==> config.mk <==
export PLATFORM = asap7
export DESIGN_NAME = decoder_3x8_pulse
export DESIGN_NICKNAME = d
export VERILOG_FILES = /design/src/rtl/decoder_3x8_pkg.sv /design/src/rtl/decoder_hold_cnt.sv /design/src/rtl/decoder_3x8_pulse.sv
export SDC_FILE = /design/constraint.sdc
export NUM_CORES = 1
export LEC_CHECK = 0
export BUFFER_PORTS_ARGS = -buffer_cell BUFx2_ASAP7_75t_R
export CAP_MARGIN = 20
export CORE_MARGIN = 1
export CORE_UTILIZATION = 41
export CORNER = TC
export CTS_CLUSTER_SIZE = 12
export DETAILED_ROUTE_END_ITERATION = 6
export PLACE_DENSITY = 0.66
export SETUP_SLACK_MARGIN = 15.0
export SLEW_MARGIN = 15
export SYNTH_ARGS = -nofsm -noshare
export SYNTH_HDL_FRONTEND = slang
export SYNTH_HIERARCHICAL = 1
export SYNTH_MINIMUM_KEEP_SIZE = 0
export SYNTH_SLANG_ARGS = --single-unit
==> constraint.sdc <==
# times in ps, capacitances in fF
create_clock -name clk -period 240 [get_ports clk]
set_input_delay 36 -clock clk [delete_from_list [all_inputs] [get_ports clk]]
set_output_delay 36 -clock clk [all_outputs]
set_load 1 [all_outputs]
==> src/rtl/decoder_3x8_pkg.sv <==
// Shared types and helpers for the registered 3-to-8 pulse decoder.
package decoder_3x8_pkg;

    localparam int NUM_OUT = 8;
    localparam int CODE_W  = 3;

    typedef enum logic [1:0] {
        IDLE   = 2'd0,
        ACTIVE = 2'd1,
        GAP    = 2'd2
    } state_t;

    function automatic logic [NUM_OUT-1:0] onehot_of(input logic [CODE_W-1:0] code);
        onehot_of = {{(NUM_OUT-1){1'b0}}, 1'b1} << code;
    endfunction

endpackage

==> src/rtl/decoder_hold_cnt.sv <==
// Loadable down-counter that times the active phase of a decoded pulse.
module decoder_hold_cnt #(
    parameter int HOLD_W = 4
) (
    input  logic              clk,
    input  logic              rst,
    input  logic              load,
    input  logic [HOLD_W-1:0] load_val,
    input  logic              dec,
    output logic              zero
);

    logic [HOLD_W-1:0] cnt_q;
    logic [HOLD_W-1:0] cnt_d;

    always_comb begin
        cnt_d = cnt_q;
        if (load) begin
            cnt_d = load_val;
        end else if (dec && (cnt_q != '0)) begin
            cnt_d = cnt_q - {{(HOLD_W-1){1'b0}}, 1'b1};
        end
    end

    always_ff @(posedge clk or posedge rst) begin
        if (rst) begin
            cnt_q <= '0;
        end else begin
            cnt_q <= cnt_d;
        end
    end

    assign zero = (cnt_q == '0);

endmodule

==> src/rtl/decoder_3x8_pulse.sv <==
// Registered 3-to-8 one-hot decoder with valid/ready intake, programmable hold and a forced gap cycle.
// Optional parity check on the incoming code is enabled by defining DECODER_3X8_PARITY_EN.
//
// state  | meaning
// IDLE   | in_ready high, waiting for a handshake
// ACTIVE | one select line driven, hold counter running
// GAP    | all selects low for one cycle (break-before-make)
module decoder_3x8_pulse
    import decoder_3x8_pkg::*;
#(
    parameter int HOLD_W = 4
) (
    input  logic               clk,
    input  logic               rst,
    input  logic               in_valid,
    output logic               in_ready,
    input  logic [CODE_W-1:0]  in_code,
    input  logic [HOLD_W-1:0]  in_hold,
`ifdef DECODER_3X8_PARITY_EN
    input  logic               in_par,
    output logic               err,
`endif
    output logic [NUM_OUT-1:0] out_onehot,
    output logic               out_valid,
    output logic               busy
);

    state_t             state_q, state_d;
    logic [NUM_OUT-1:0] onehot_q, onehot_d;
    logic               in_ready_q, in_ready_d;
    logic               busy_q, busy_d;
    logic               hs;
    logic               par_bad;
    logic               cnt_load;
    logic               cnt_dec;
    logic               cnt_zero;
    logic [HOLD_W-1:0]  hold_eff;
    logic [HOLD_W-1:0]  cnt_load_val;

    assign hs = in_valid & in_ready_q;

`ifdef DECODER_3X8_PARITY_EN
    logic err_q, err_d;
    assign par_bad = ^{in_code, in_par};
    assign err     = err_q;
`else
    assign par_bad = 1'b0;
`endif

    // A zero hold request is stretched to one cycle; the counter holds H-1.
    assign hold_eff     = (in_hold == '0) ? {{(HOLD_W-1){1'b0}}, 1'b1} : in_hold;
    assign cnt_load_val = hold_eff - {{(HOLD_W-1){1'b0}}, 1'b1};

    decoder_hold_cnt #(
        .HOLD_W(HOLD_W)
    ) u_hold_cnt (
        .clk      (clk),
        .rst      (rst),
        .load     (cnt_load),
        .load_val (cnt_load_val),
        .dec      (cnt_dec),
        .zero     (cnt_zero)
    );

    always_ff @(posedge clk or posedge rst) begin
        if (rst) begin
            state_q    <= IDLE;
            onehot_q   <= '0;
            in_ready_q <= 1'b0;
            busy_q     <= 1'b0;
`ifdef DECODER_3X8_PARITY_EN
            err_q      <= 1'b0;
`endif
        end else begin
            state_q    <= state_d;
            onehot_q   <= onehot_d;
            in_ready_q <= in_ready_d;
            busy_q     <= busy_d;
`ifdef DECODER_3X8_PARITY_EN
            err_q      <= err_d;
`endif
        end
    end

    always_comb begin
        state_d = state_q;
        case (state_q)
            IDLE:    if (hs && !par_bad) state_d = ACTIVE;
            ACTIVE:  if (cnt_zero) state_d = GAP;
            GAP:     state_d = IDLE;
            default: state_d = IDLE;
        endcase
    end

    always_comb begin
        onehot_d   = onehot_q;
        cnt_load   = 1'b0;
        cnt_dec    = 1'b0;
        // A rejected handshake keeps us in IDLE but still drops ready for one cycle.
        in_ready_d = (state_d == IDLE) && !hs;
        busy_d     = (state_d != IDLE);
`ifdef DECODER_3X8_PARITY_EN
        err_d      = err_q | (hs & par_bad);
`endif
        case (state_q)
            IDLE: begin
                if (hs && !par_bad) begin
                    onehot_d = onehot_of(in_code);
                    cnt_load = 1'b1;
                end
            end
            ACTIVE: begin
                if (cnt_zero) begin
                    onehot_d = '0;
                end else begin
                    cnt_dec = 1'b1;
                end
            end
            default: onehot_d = '0;
        endcase
    end

    assign out_onehot = onehot_q;
    assign out_valid  = |onehot_q;
    assign in_ready   = in_ready_q;
    assign busy       = busy_q;

endmodule

# Word level (Yosys, flattened, before mapping)
# Index checks and enable logic that the tools add are counted.
[totals]
reg_bits = 16
input_bits = 10
output_inout_bits = 11
wordCells = 37
[classes]
add_sub_neg = 2
n_eq_ne = 3
shifts = 1
mux = 13
bitwise = 1
n_reduce_logical = 12
[ops]
columns = ["op", "n"]
rows = [
  ["two-way mux 8 bit", 2],
  ["case mux 8 bit (2 select lines)", 1],
  ["two-way mux 4 bit", 3],
  ["logical NOT 4 bit", 2],
  ["OR reduction 8 bit", 1],
  ["<< shifter 1 x 3 -> 8 bit, first input constant", 1],
  ["subtractor 4 x 1 -> 4 bit, second input constant", 2],
  ["logical NOT 2 bit", 2],
  ["two-way mux 1 bit", 4],
  ["two-way mux 2 bit", 2],
  ["!= test 2 bit, second input constant", 2],
  ["case mux 2 bit (2 select lines)", 1],
  ["nonzero test 2 bit", 2],
  ["nonzero test 4 bit", 1],
  ["equality test 2 x 1 -> 1 bit, second input constant", 1],
  ["logical AND 1 bit", 2],
  ["AND reduction 2 bit", 1],
  ["AND 1 bit", 1],
  ["logical NOT 1 bit", 1],
]

# Longest topological paths before layout
# Gate-level depths: netlist (run 1).
[depth]
word_depth = 6
mapped_depth = 7
depth_no_buf = 6

# Hierarchy
# Netlist (run 1), hierarchy kept.
[by_module_without_submodules]
columns = ["mod", "instances", "cells_per_inst", "area_per_inst_um2", "seq_area_each_um2"]
rows = [
  ["decoder_3x8_pulse", 1, 66, 8.952, 4.549],
  ["decoder_hold_cnt", 1, 27, 3.776, 1.516],
]

# Least setup slack after synthesis (run 1)
# Ideal clock, no wire load.
[synth_timing]
kind = "register to register"
start = "register u_hold_cnt.cnt_q[0]"
end = "register u_hold_cnt.cnt_q[2]"
setup_time_ps = 19.0
arrival_ps = 245.8
required_ps = 221.0
slack_ps = -24.8
path_stages_with_launch = 7
path_buffers = 0
cell_sequence = "DFFASRHQNx1 AND4x2 INVx1 AND3x1 AND3x1 AND3x1 OA31x2"
[synth_between]
elab_chain_len = 5
[synth_lines]
columns = ["element", "line_no", "rtl"]
rows = [
  ["from (decl)", "decoder_hold_cnt.sv:13", "logic [HOLD_W-1:0] cnt_q;"],
  ["from (signal assigned)", "decoder_hold_cnt.sv:29", "cnt_q <= cnt_d;"],
  ["logical NOT 4 bit", "decoder_hold_cnt.sv:33", "assign zero = (cnt_q == '0);"],
  ["via cnt_zero", "decoder_3x8_pulse.sv:36", "logic cnt_zero;"],
  ["two-way mux 1 bit", "decoder_3x8_pulse.sv:113", "if (cnt_zero) begin"],
  ["two-way mux 1 bit", "decoder_3x8_pulse.sv:105", "case (state_q)"],
  ["via cnt_dec", "decoder_3x8_pulse.sv:35", "logic cnt_dec;"],
  ["logical AND 1 bit", "decoder_hold_cnt.sv:20", "end else if (dec && (cnt_q != '0)) begin"],
  ["nonzero test 2 bit (no source line)", "--", ""],
]
# The timed path passes the listed nets, and every way through them passes these cells. The select of a mux whose other input is x is not followed.
# A chain may end at the register's enable or synchronous reset.

# Worst setup path in the final report (run 1)
[layout_timing]
start = "register onehot_q[3] (netlist: out_onehot[3])"
end = "output port out_valid"
[layout_between]
elab_chain_len = 1
[layout_lines]
columns = ["element", "line_no", "rtl"]
rows = [
  ["from (decl)", "decoder_3x8_pulse.sv:29", "logic [NUM_OUT-1:0] onehot_q, onehot_d;"],
  ["from (signal assigned)", "decoder_3x8_pulse.sv:76", "onehot_q <= onehot_d;"],
  ["OR reduction 8 bit", "decoder_3x8_pulse.sv:124", "assign out_valid = |onehot_q;"],
  ["to (decl)", "decoder_3x8_pulse.sv:24", "output logic out_valid,"],
]
# Every way passes these cells.

==> results.ini, run 1 <==
[layout]
area_growth_pct = 38.9
nets = 153
final_util = 0.595
antenna_cells = 0
drive_above_1_share = 0.423

[worst_setup_path]
crit_path_end_kind = output port
timing.rr.start = u_hold_cnt/cnt_q[3]
required_ps = 204
worstPathMaxFanout = 2
rrSetupSlack_ps = 14
path_class = flip-flop to output port
startpoint_type = flip-flop
worstRegToRegCells = 6
crit_arrival_ps = 206
crit_family = simple AND/OR/NAND/NOR gates
max_stage_delay_ps = 63
cp_slowest_cell = DFFASRHQNx1
crit_chain = AND4x1 -> AND5x1 -> INVx1 -> BUFx3
regToRegEndpoint = u_hold_cnt/cnt_q[2]
crit_buf_inv = 2

[route]
wl_per_cell_um = 1.28
dr_total_vias = 980
drtPass1Iterations = 2
ant_nets = 0
via_per_inst = 5.38
drt-initial-drc-count = 27
routed-wl-m4_um = 16
wl_um = 233
wl_m3_um = 118
drc = 0
routedLengthm2_um = 86

[run_status]
violations = negative setup slack
outcome = finished with violations

[clock_network]
cts_tree = done
insertion_delay_ps = 43
ctsLongestPathBuffers = 2
cts_htree_levels = 1
cts.sinks = 16
cts_root_buf = BUFx2
cts_buffers = 3
clk_pin_slew_ps = 29

[timing]
period_minus_slack_ps = 242
fin_crit_sh = 1.01
finalHoldViolCount = 0
finClkSkew_ps = 2.64
timing.final.ws_setup_ps = -2.41
worst_pin_slew_ps = 99.9
drv_slew = 0
rsz0062_at_grt = true
fin_tns_setup_ps = -2.41
fmax_mhz = 4130
relSlewSlack = 0.688
setup_viol = 1

[min_path]
whs_endpoint = in_ready
hold_path_depth = 2
hold_path_class = input port to flip-flop
min_from = in_valid

[die]
die_height_um = 7.57
start_util = 0.428
die_w_um = 7.57
coreArea_um2 = 29.7
io_pins = 21
num_rows = 20
die_area_um2 = 57.3

[place]
port_buffers = 20
hpwlAfterDp_um = 191
pre_cts_slack_ps = 7.88
gp_congestion = 0.477

[global_route]
grt_pass1_vias = 968
grt_pass1_wl_um = 393
grt_max_degree = 18
grtUsageTotal = 0.0530
gr-total-overflow = 0

[synth]
avgSynthCellArea_um2 = 0.137
synth_flop_cell = DFFASRHQNx1
synthCells = 93
yosysSeqAreaShare = 0.477
ys_ff_latch = 16
yosys_warnings = 33
netlist_area_um2 = 12.7
yosysUniqueCellTypes = 28
async_flop_share = 1.00

[pwr]
p_leak_nw = 12.5
ir_drop_mv = 10.9
power_density_mw_per_mm2 = 25100

[flow_run]
maxCapViolCount = 0

[worst max-delay path by stage]
stage	start	to	slack, ps	cells after the start
floorplan	u_hold_cnt/cnt_q[0]	u_hold_cnt/cnt_q[2]	-14	6
global placement	u_hold_cnt/cnt_q[0]	u_hold_cnt/cnt_q[2]	12	6
detailed placement	u_hold_cnt/cnt_q[2]	u_hold_cnt/cnt_q[2]	8	6
CTS	out_onehot[3]	out_valid	-3	4
global route	out_onehot[3]	out_valid	-7	4
finish	out_onehot[3]	out_valid	-2	4
[what timing repair did]
item,in CTS,in global routing
gates resized for setup,1,0
cloned,0,0
endpoints found under the setup margin,3,4
setup buffers,4,3
hold buffers,1,0
pin swaps,5,4
hold endpoints to repair,4,0
[power breakdown]
part | total [mW] | switching (mW) | internal [mW]
clock | 0.0520 | 0.0252 | 0.0268
combinational | 0.256 | 0.113 | 0.143
sequential | 0.135 | 0.0217 | 0.114
[stage by stage]
stage	std cells	hold WS [ps]	instance area [um2]	power (mW)
after floorplan	107	23.5	13.8	0.309
after global placement	170	43.8	16.5	0.363
after detailed placement	170	44.0	16.5	0.366
after CTS	179	2.36	17.4	0.438
after global routing	182	1.11	17.7	0.459
final	182	1.85	17.7	0.444
[cell type report]
type | count | area, um2
well taps | 40 | 1.17
flip-flops and latches | 16 | 6.07
fillers | 175 | 12.1
clock buffers | 4 | 0.394
inverters | 25 | 1.24
tie cells | 16 | 0.700
multi-input cells | 48 | 5.41
repair buffers | 33 | 2.71
[synth_stat cells, drive strengths merged (2+ instances only)]
library cell | number | area share
TIEHI | 2 | 0.0069
INV | 25 | 0.093
BUF | 2 | 0.017
AND4 | 8 | 0.065
OA31 | 2 | 0.034
AND3 | 5 | 0.034
OA21 | 3 | 0.024
DFFASRHQN | 16 | 0.48
OR2 | 4 | 0.027
AO32 | 4 | 0.037
NAND2 | 2 | 0.014
AO21 | 7 | 0.052
NOR2 | 4 | 0.027
[kinds of logic (layout without fill, tap and decap cells)]
logic type      count (synthesis)  in the layout  synth area share
compound gates                 22             22             0.215
simple gates                   26             26             0.191
flops                          16             16             0.477
other cells                     2             16           0.00687
buf+inv                        27             62             0.110
[layer usage]
| layer | vias up | global-route usage | part of all wire |
|---|---|---|---|
| M1 | 395 | - | - |
| M2 | 530 | 0.110 | 0.37 |
| M3 | 41 | 0.110 | 0.51 |
| M4 | 14 | 0.0143 | 0.069 |
| M5 | 0 | 0.0247 | 0.043 |
| M6 | 0 | 0 | 0 |
| M7 | - | 0 | 0 |
[sequential cells by signal, summed over array words and instances (netlist names)]
register	flops
out_onehot	8
u_hold_cnt/cnt_q	4
state_q	2
busy	1
in_ready	1
[cell usage in the layout (no fill, tap or decap), drive strengths merged, types with 2 or more instances in the layout]
cell	n
DFFASRHQN	16
NOR2	4
OA31	2
AO32	4
AO21	7
BUF	37
NAND2	2
INV	25
OR2	4
OA21	3
AND3	5
TIEHI	16
AND4	8
(Power assumes the default switching activity.)
==> inputs of run 2 (changes only) <==
--- a/config.mk
+++ b/config.mk
@@ -12,7 +12,7 @@
 export CORNER = TC
 export CTS_CLUSTER_SIZE = 12
 export DETAILED_ROUTE_END_ITERATION = 6
-export PLACE_DENSITY = 0.66
+export HOLD_SLACK_MARGIN = 3.0
 export SETUP_SLACK_MARGIN = 15.0
 export SLEW_MARGIN = 15
 export SYNTH_ARGS = -nofsm -noshare
==> constraint.sdc (replaced) <==
# times in ps, capacitances in fF
create_clock -name clk -period 230 [get_ports clk]
set_input_delay 34.5 -clock clk [delete_from_list [all_inputs] [get_ports clk]]
set_output_delay 34.5 -clock clk [all_outputs]
set_load 1 [all_outputs]
==> results.ini, run 2 (synthesis results as in run 1) <==
[pwr]
p_leak_nw = 13.0
ir_drop_mv = 14.9
power_density_mw_per_mm2 = 26000
finalPower_mw = 0.468

[worst_setup_path]
timing.rr.start = u_hold_cnt/cnt_q[0]
worstPathMaxFanout = 2
crit_arrival_ps = 203
rrSetupSlack_ps = 2
startpoint_type = flip-flop
crit_path_end_kind = output port
regToRegEndpoint = u_hold_cnt/cnt_q[2]
startpoint = out_onehot[0]
required_ps = 196
path_class = flip-flop to output port
worstRegToRegCells = 6
worstSetupEndpoint = out_valid

[die]
coreArea_um2 = 29.7
die_height_um = 7.57
num_rows = 20
die_area_um2 = 57.3
start_util = 0.428
die_w_um = 7.57
io_pins = 21

[layout]
drive_above_1_share = 0.441
layout_commonest_cell = BUFx2
antenna_cells = 0
final_cells = 185
area_growth_pct = 41.5
final_area_um2 = 18.0
multi_input_area_um2 = 5.42
largest_reg_flops = 8
nFillCells = 172
final_util = 0.605
final_cell_mix = BUFx2 (24), INVx1 (20), DFFASRHQNx1 (16), TIEHIx1 (16), BUFx3 (12)
seqCellArea_um2 = 6.07
nets = 156

[place]
gp_congestion = 0.471
pre_cts_slack_ps = 4.96
dpl_cell_area_um2 = 16.9
port_buffers = 20
placed_cells = 174
hpwlAfterDp_um = 188

[timing]
fin_tns_setup_ps = -7.93
fmax_mhz = 4200
setup_viol = 1
relSlewSlack = 0.674
finalHoldViolCount = 0
fin_crit_sh = 1.03
rsz0062_at_grt = true
timing.final.ws_setup_ps = -7.93
finClkSkew_ps = 4.03
period_minus_slack_ps = 238
holdWs_ps = 7.17
drv_slew = 0
worst_pin_slew_ps = 104

[route]
wl_um = 233
wl_per_cell_um = 1.26
ant_nets = 0
dr_total_vias = 989
drtPass1Iterations = 4
drc = 0
drt-initial-drc-count = 16
via_per_inst = 5.35

[clock_network]
ctsLongestPathBuffers = 2
cts_root_buf = BUFx2
cts_buffers = 3
insertion_delay_ps = 43
cts_htree_levels = 1
cts_tree = done
cts.sinks = 16
clk_pin_slew_ps = 28

[global_route]
gr-total-overflow = 0
grt_max_degree = 13
grt_pass1_wl_um = 387
grtUsageTotal = 0.0519
grt_pass1_vias = 942

[run_status]
outcome = finished with violations
violations = negative setup slack

[min_path]
hold_path_class = input port to async pin

[flow_run]
maxCapViolCount = 0

-- run 2: cell types whose count changed in the layout (fill, tap and decap cells not counted) --
cell / delta
BUFx6f: +1
BUFx3: +1
AND4x1: -1
AND4x2: +1
BUFx2: +1
-- run 2: final cells by class --
cell class | instances | share of cell area
tap | 40 | 0.0648
inverter | 25 | 0.0688
multi-input combinational | 48 | 0.301
clock buffer | 4 | 0.0219
sequential | 16 | 0.337
tie | 16 | 0.0389
timing repair buffer | 36 | 0.168
-- run 2: how the worst min path moves through the flow --
stage | from | endpoint | slack (ps) | depth (start not counted)
after CTS | rst | u_hold_cnt/cnt_q[0] | 6 | 3
after global placement | rst | u_hold_cnt/cnt_q[1] | 42 | 2
final | rst | u_hold_cnt/cnt_q[0] | 7 | 3
after floorplan | rst | u_hold_cnt/cnt_q[0] | 22 | 1
after detailed placement | rst | u_hold_cnt/cnt_q[1] | 42 | 2
after global routing | rst | u_hold_cnt/cnt_q[0] | 6 | 3
-- run 2: power by group --
part / total, mW / switching [mW] / internal [mW]
registers: 0.141 / 0.0223 / 0.119
logic: 0.274 / 0.117 / 0.157
clock network: 0.0528 / 0.0249 / 0.0279
total: 0.468 / 0.164 / 0.304
-- run 2: critical path, cell delays in order (launching register included) --
cell         delay (ps)
DFFASRHQNx1          64
AND4x1               33
AND5x1               36
INVx1                 9
BUFx3                17
-- run 2: timing repair --
| action | 4_1_cts | 5_1_grt |
|---|---|---|
| endpoints found under the setup margin | 9 | 9 |
| gates cloned | 0 | 0 |
| hold endpoints to repair | 5 | 0 |
| pin swaps | 11 | 5 |
| setup buffers | 2 | 3 |
| hold buffers | 2 | 0 |
| resized for setup | 6 | 0 |
-- run 2: per-layer routing --
metal,track usage,wire [um]
M7,0,0
M5,0.0291,11
M4,0.0135,19
M3,0.104,116
M6,0,0
M2,0.109,86
==> inputs of run 3 (changes only) <==
--- a/config.mk
+++ b/config.mk
@@ -13,6 +13,7 @@
 export CTS_CLUSTER_SIZE = 12
 export DETAILED_ROUTE_END_ITERATION = 6
 export HOLD_SLACK_MARGIN = 3.0
+export PLACE_DENSITY = 0.66
 export SETUP_SLACK_MARGIN = 15.0
 export SLEW_MARGIN = 15
 export SYNTH_ARGS = -nofsm -noshare
==> constraint.sdc (replaced) <==
# times in ps, capacitances in fF
create_clock -name clk -period 215 [get_ports clk]
set_input_delay 32.25 -clock clk [delete_from_list [all_inputs] [get_ports clk]]
set_output_delay 32.25 -clock clk [all_outputs]
set_load 1 [all_outputs]
==> results.ini, run 3 (synthesis results as in run 1) <==
[clock_network]
cts_root_buf = BUFx2
cts_tree = done
insertion_delay_ps = 43
cts_htree_levels = 1
ctsLongestPathBuffers = 2
cts.sinks = 16
clk_pin_slew_ps = 28
cts_buffers = 3

[die]
die_w_um = 7.57
die_area_um2 = 57.3
coreArea_um2 = 29.7
start_util = 0.428
io_pins = 21
num_rows = 20
die_height_um = 7.57

[timing]
fin_crit_sh = 1.10
setup_viol = 5
finalHoldViolCount = 0
drv_slew = 0
rsz0062_at_grt = true
timing.final.ws_setup_ps = -22.5
worst_pin_slew_ps = 98.9
fmax_mhz = 4210
holdWs_ps = 5.63
finClkSkew_ps = 3.23
period_minus_slack_ps = 237
relSlewSlack = 0.691

[pwr]
p_sw_mw = 0.185
p_int_mw = 0.346
power.share.clock = 0.107
p_leak_nw = 14.3
ir_drop_mv = 15.6
seq_power_share = 0.283
power_density_mw_per_mm2 = 28400
finalPower_mw = 0.531
p_comb_frac = 0.611
swShare = 0.348

[worst_setup_path]
path_class = flip-flop to output port
cp_slowest_cell = DFFASRHQNx1
crit_arrival_ps = 205
crit_buf_inv = 2
crit_chain = AND4x1 -> AND5x1 -> INVx1 -> BUFx3
crit_path_end_kind = output port
crit_family = simple AND/OR/NAND/NOR gates
worstPathMaxFanout = 2
startpoint_type = flip-flop
required_ps = 183
max_stage_delay_ps = 63

[route]
dr_total_vias = 1043
drtPass1Iterations = 2
wl_um = 240
via_per_inst = 5.43
wl_per_cell_um = 1.25
ant_nets = 0
routed-wl-m4_um = 14
drt-initial-drc-count = 7
wl_m3_um = 121
routedLengthm2_um = 91
drc = 0

[layout]
largest_reg_flops = 8
layout_commonest_cell = BUFx2
final_cells = 192
drive_above_1_share = 0.461
final_cell_mix = BUFx2 (24), INVx1 (20), BUFx3 (17), DFFASRHQNx1 (16), TIEHIx1 (16)
nets = 163
area_growth_pct = 47.1
final_util = 0.629
antenna_cells = 0

[run_status]
outcome = finished with violations
violations = negative setup slack

[global_route]
gr-total-overflow = 0
grt_pass1_wl_um = 421
grt_pass1_vias = 1027
grtUsageTotal = 0.0558
grt_max_degree = 13

[flow_run]
maxCapViolCount = 0

[place]
hpwlAfterDp_um = 192
placed_cells = 176
port_buffers = 20
pre_cts_slack_ps = -9.86
gp_congestion = 0.489

[min_path]
hold_path_class = input port to async pin

==> run 3: worst paths after layout <==
path                       slack [ps]           startpoint             endpoint  depth (start not counted)
max in group asynchronous         166                  rst           state_q[0]                          3
max                               -22        out_onehot[0]            out_valid                          4
min                                 6                  rst  u_hold_cnt/cnt_q[0]                          3
min reg2reg                        73        out_onehot[4]        out_onehot[4]                          2
min in group clk                   14             in_valid             in_ready                          3
max reg2reg                       -10  u_hold_cnt/cnt_q[3]  u_hold_cnt/cnt_q[2]                          6
==> run 3: power by group through the flow <==
stage / Combinational (mW) / Clock, mW / Sequential [mW]
after global routing: 0.338 / 0.0608 / 0.152
after CTS: 0.313 / 0.0577 / 0.150
after global placement: 0.280 / 0 / 0.153
final: 0.324 / 0.0568 / 0.150
after detailed placement: 0.281 / 0 / 0.154
after floorplan: 0.183 / 0 / 0.162
==> run 3: area by class of cell <==
cell class                 count  area (um2)
timing repair buffer          43        3.75
inverter                      25        1.24
tap                           40        1.17
clock buffer                   4       0.394
sequential                    16        6.07
tie                           16       0.700
multi-input combinational     48        5.41
fill                         160        11.0
==> run 3: worst min-delay path: cells and delay by family <==
kind,cells,cell delay [ps]
buffers and inverters,3,50
==> run 3: layer usage <==
metal / track usage / part of all wire / up-vias
M4: 0.0150 / 0.058 / 15
M7: 0 / 0 / -
M5: 0.0211 / 0.050 / 0
M1: - / - / 415
M3: 0.121 / 0.50 / 40
M6: 0 / 0 / 0
M2: 0.115 / 0.38 / 573
==> run 3: through the flow <==
step	TNS [ps]	instance area, um2
final	-44.0	18.7
after detailed placement	-21.4	17.2
after global placement	-7.57	17.2
after floorplan	-96.2	13.8
after CTS	-43.7	18.5
after global routing	-78.2	18.7
==> run 3: timing repair <==
item / CTS / global route
pin swaps: 11 / 2
setup endpoints to repair: 15 / 15
setup buffers: 6 / 3
hold buffers: 2 / 0
gates resized for setup: 4 / 0
endpoints found under the hold margin: 5 / 0
cloned: 1 / 0
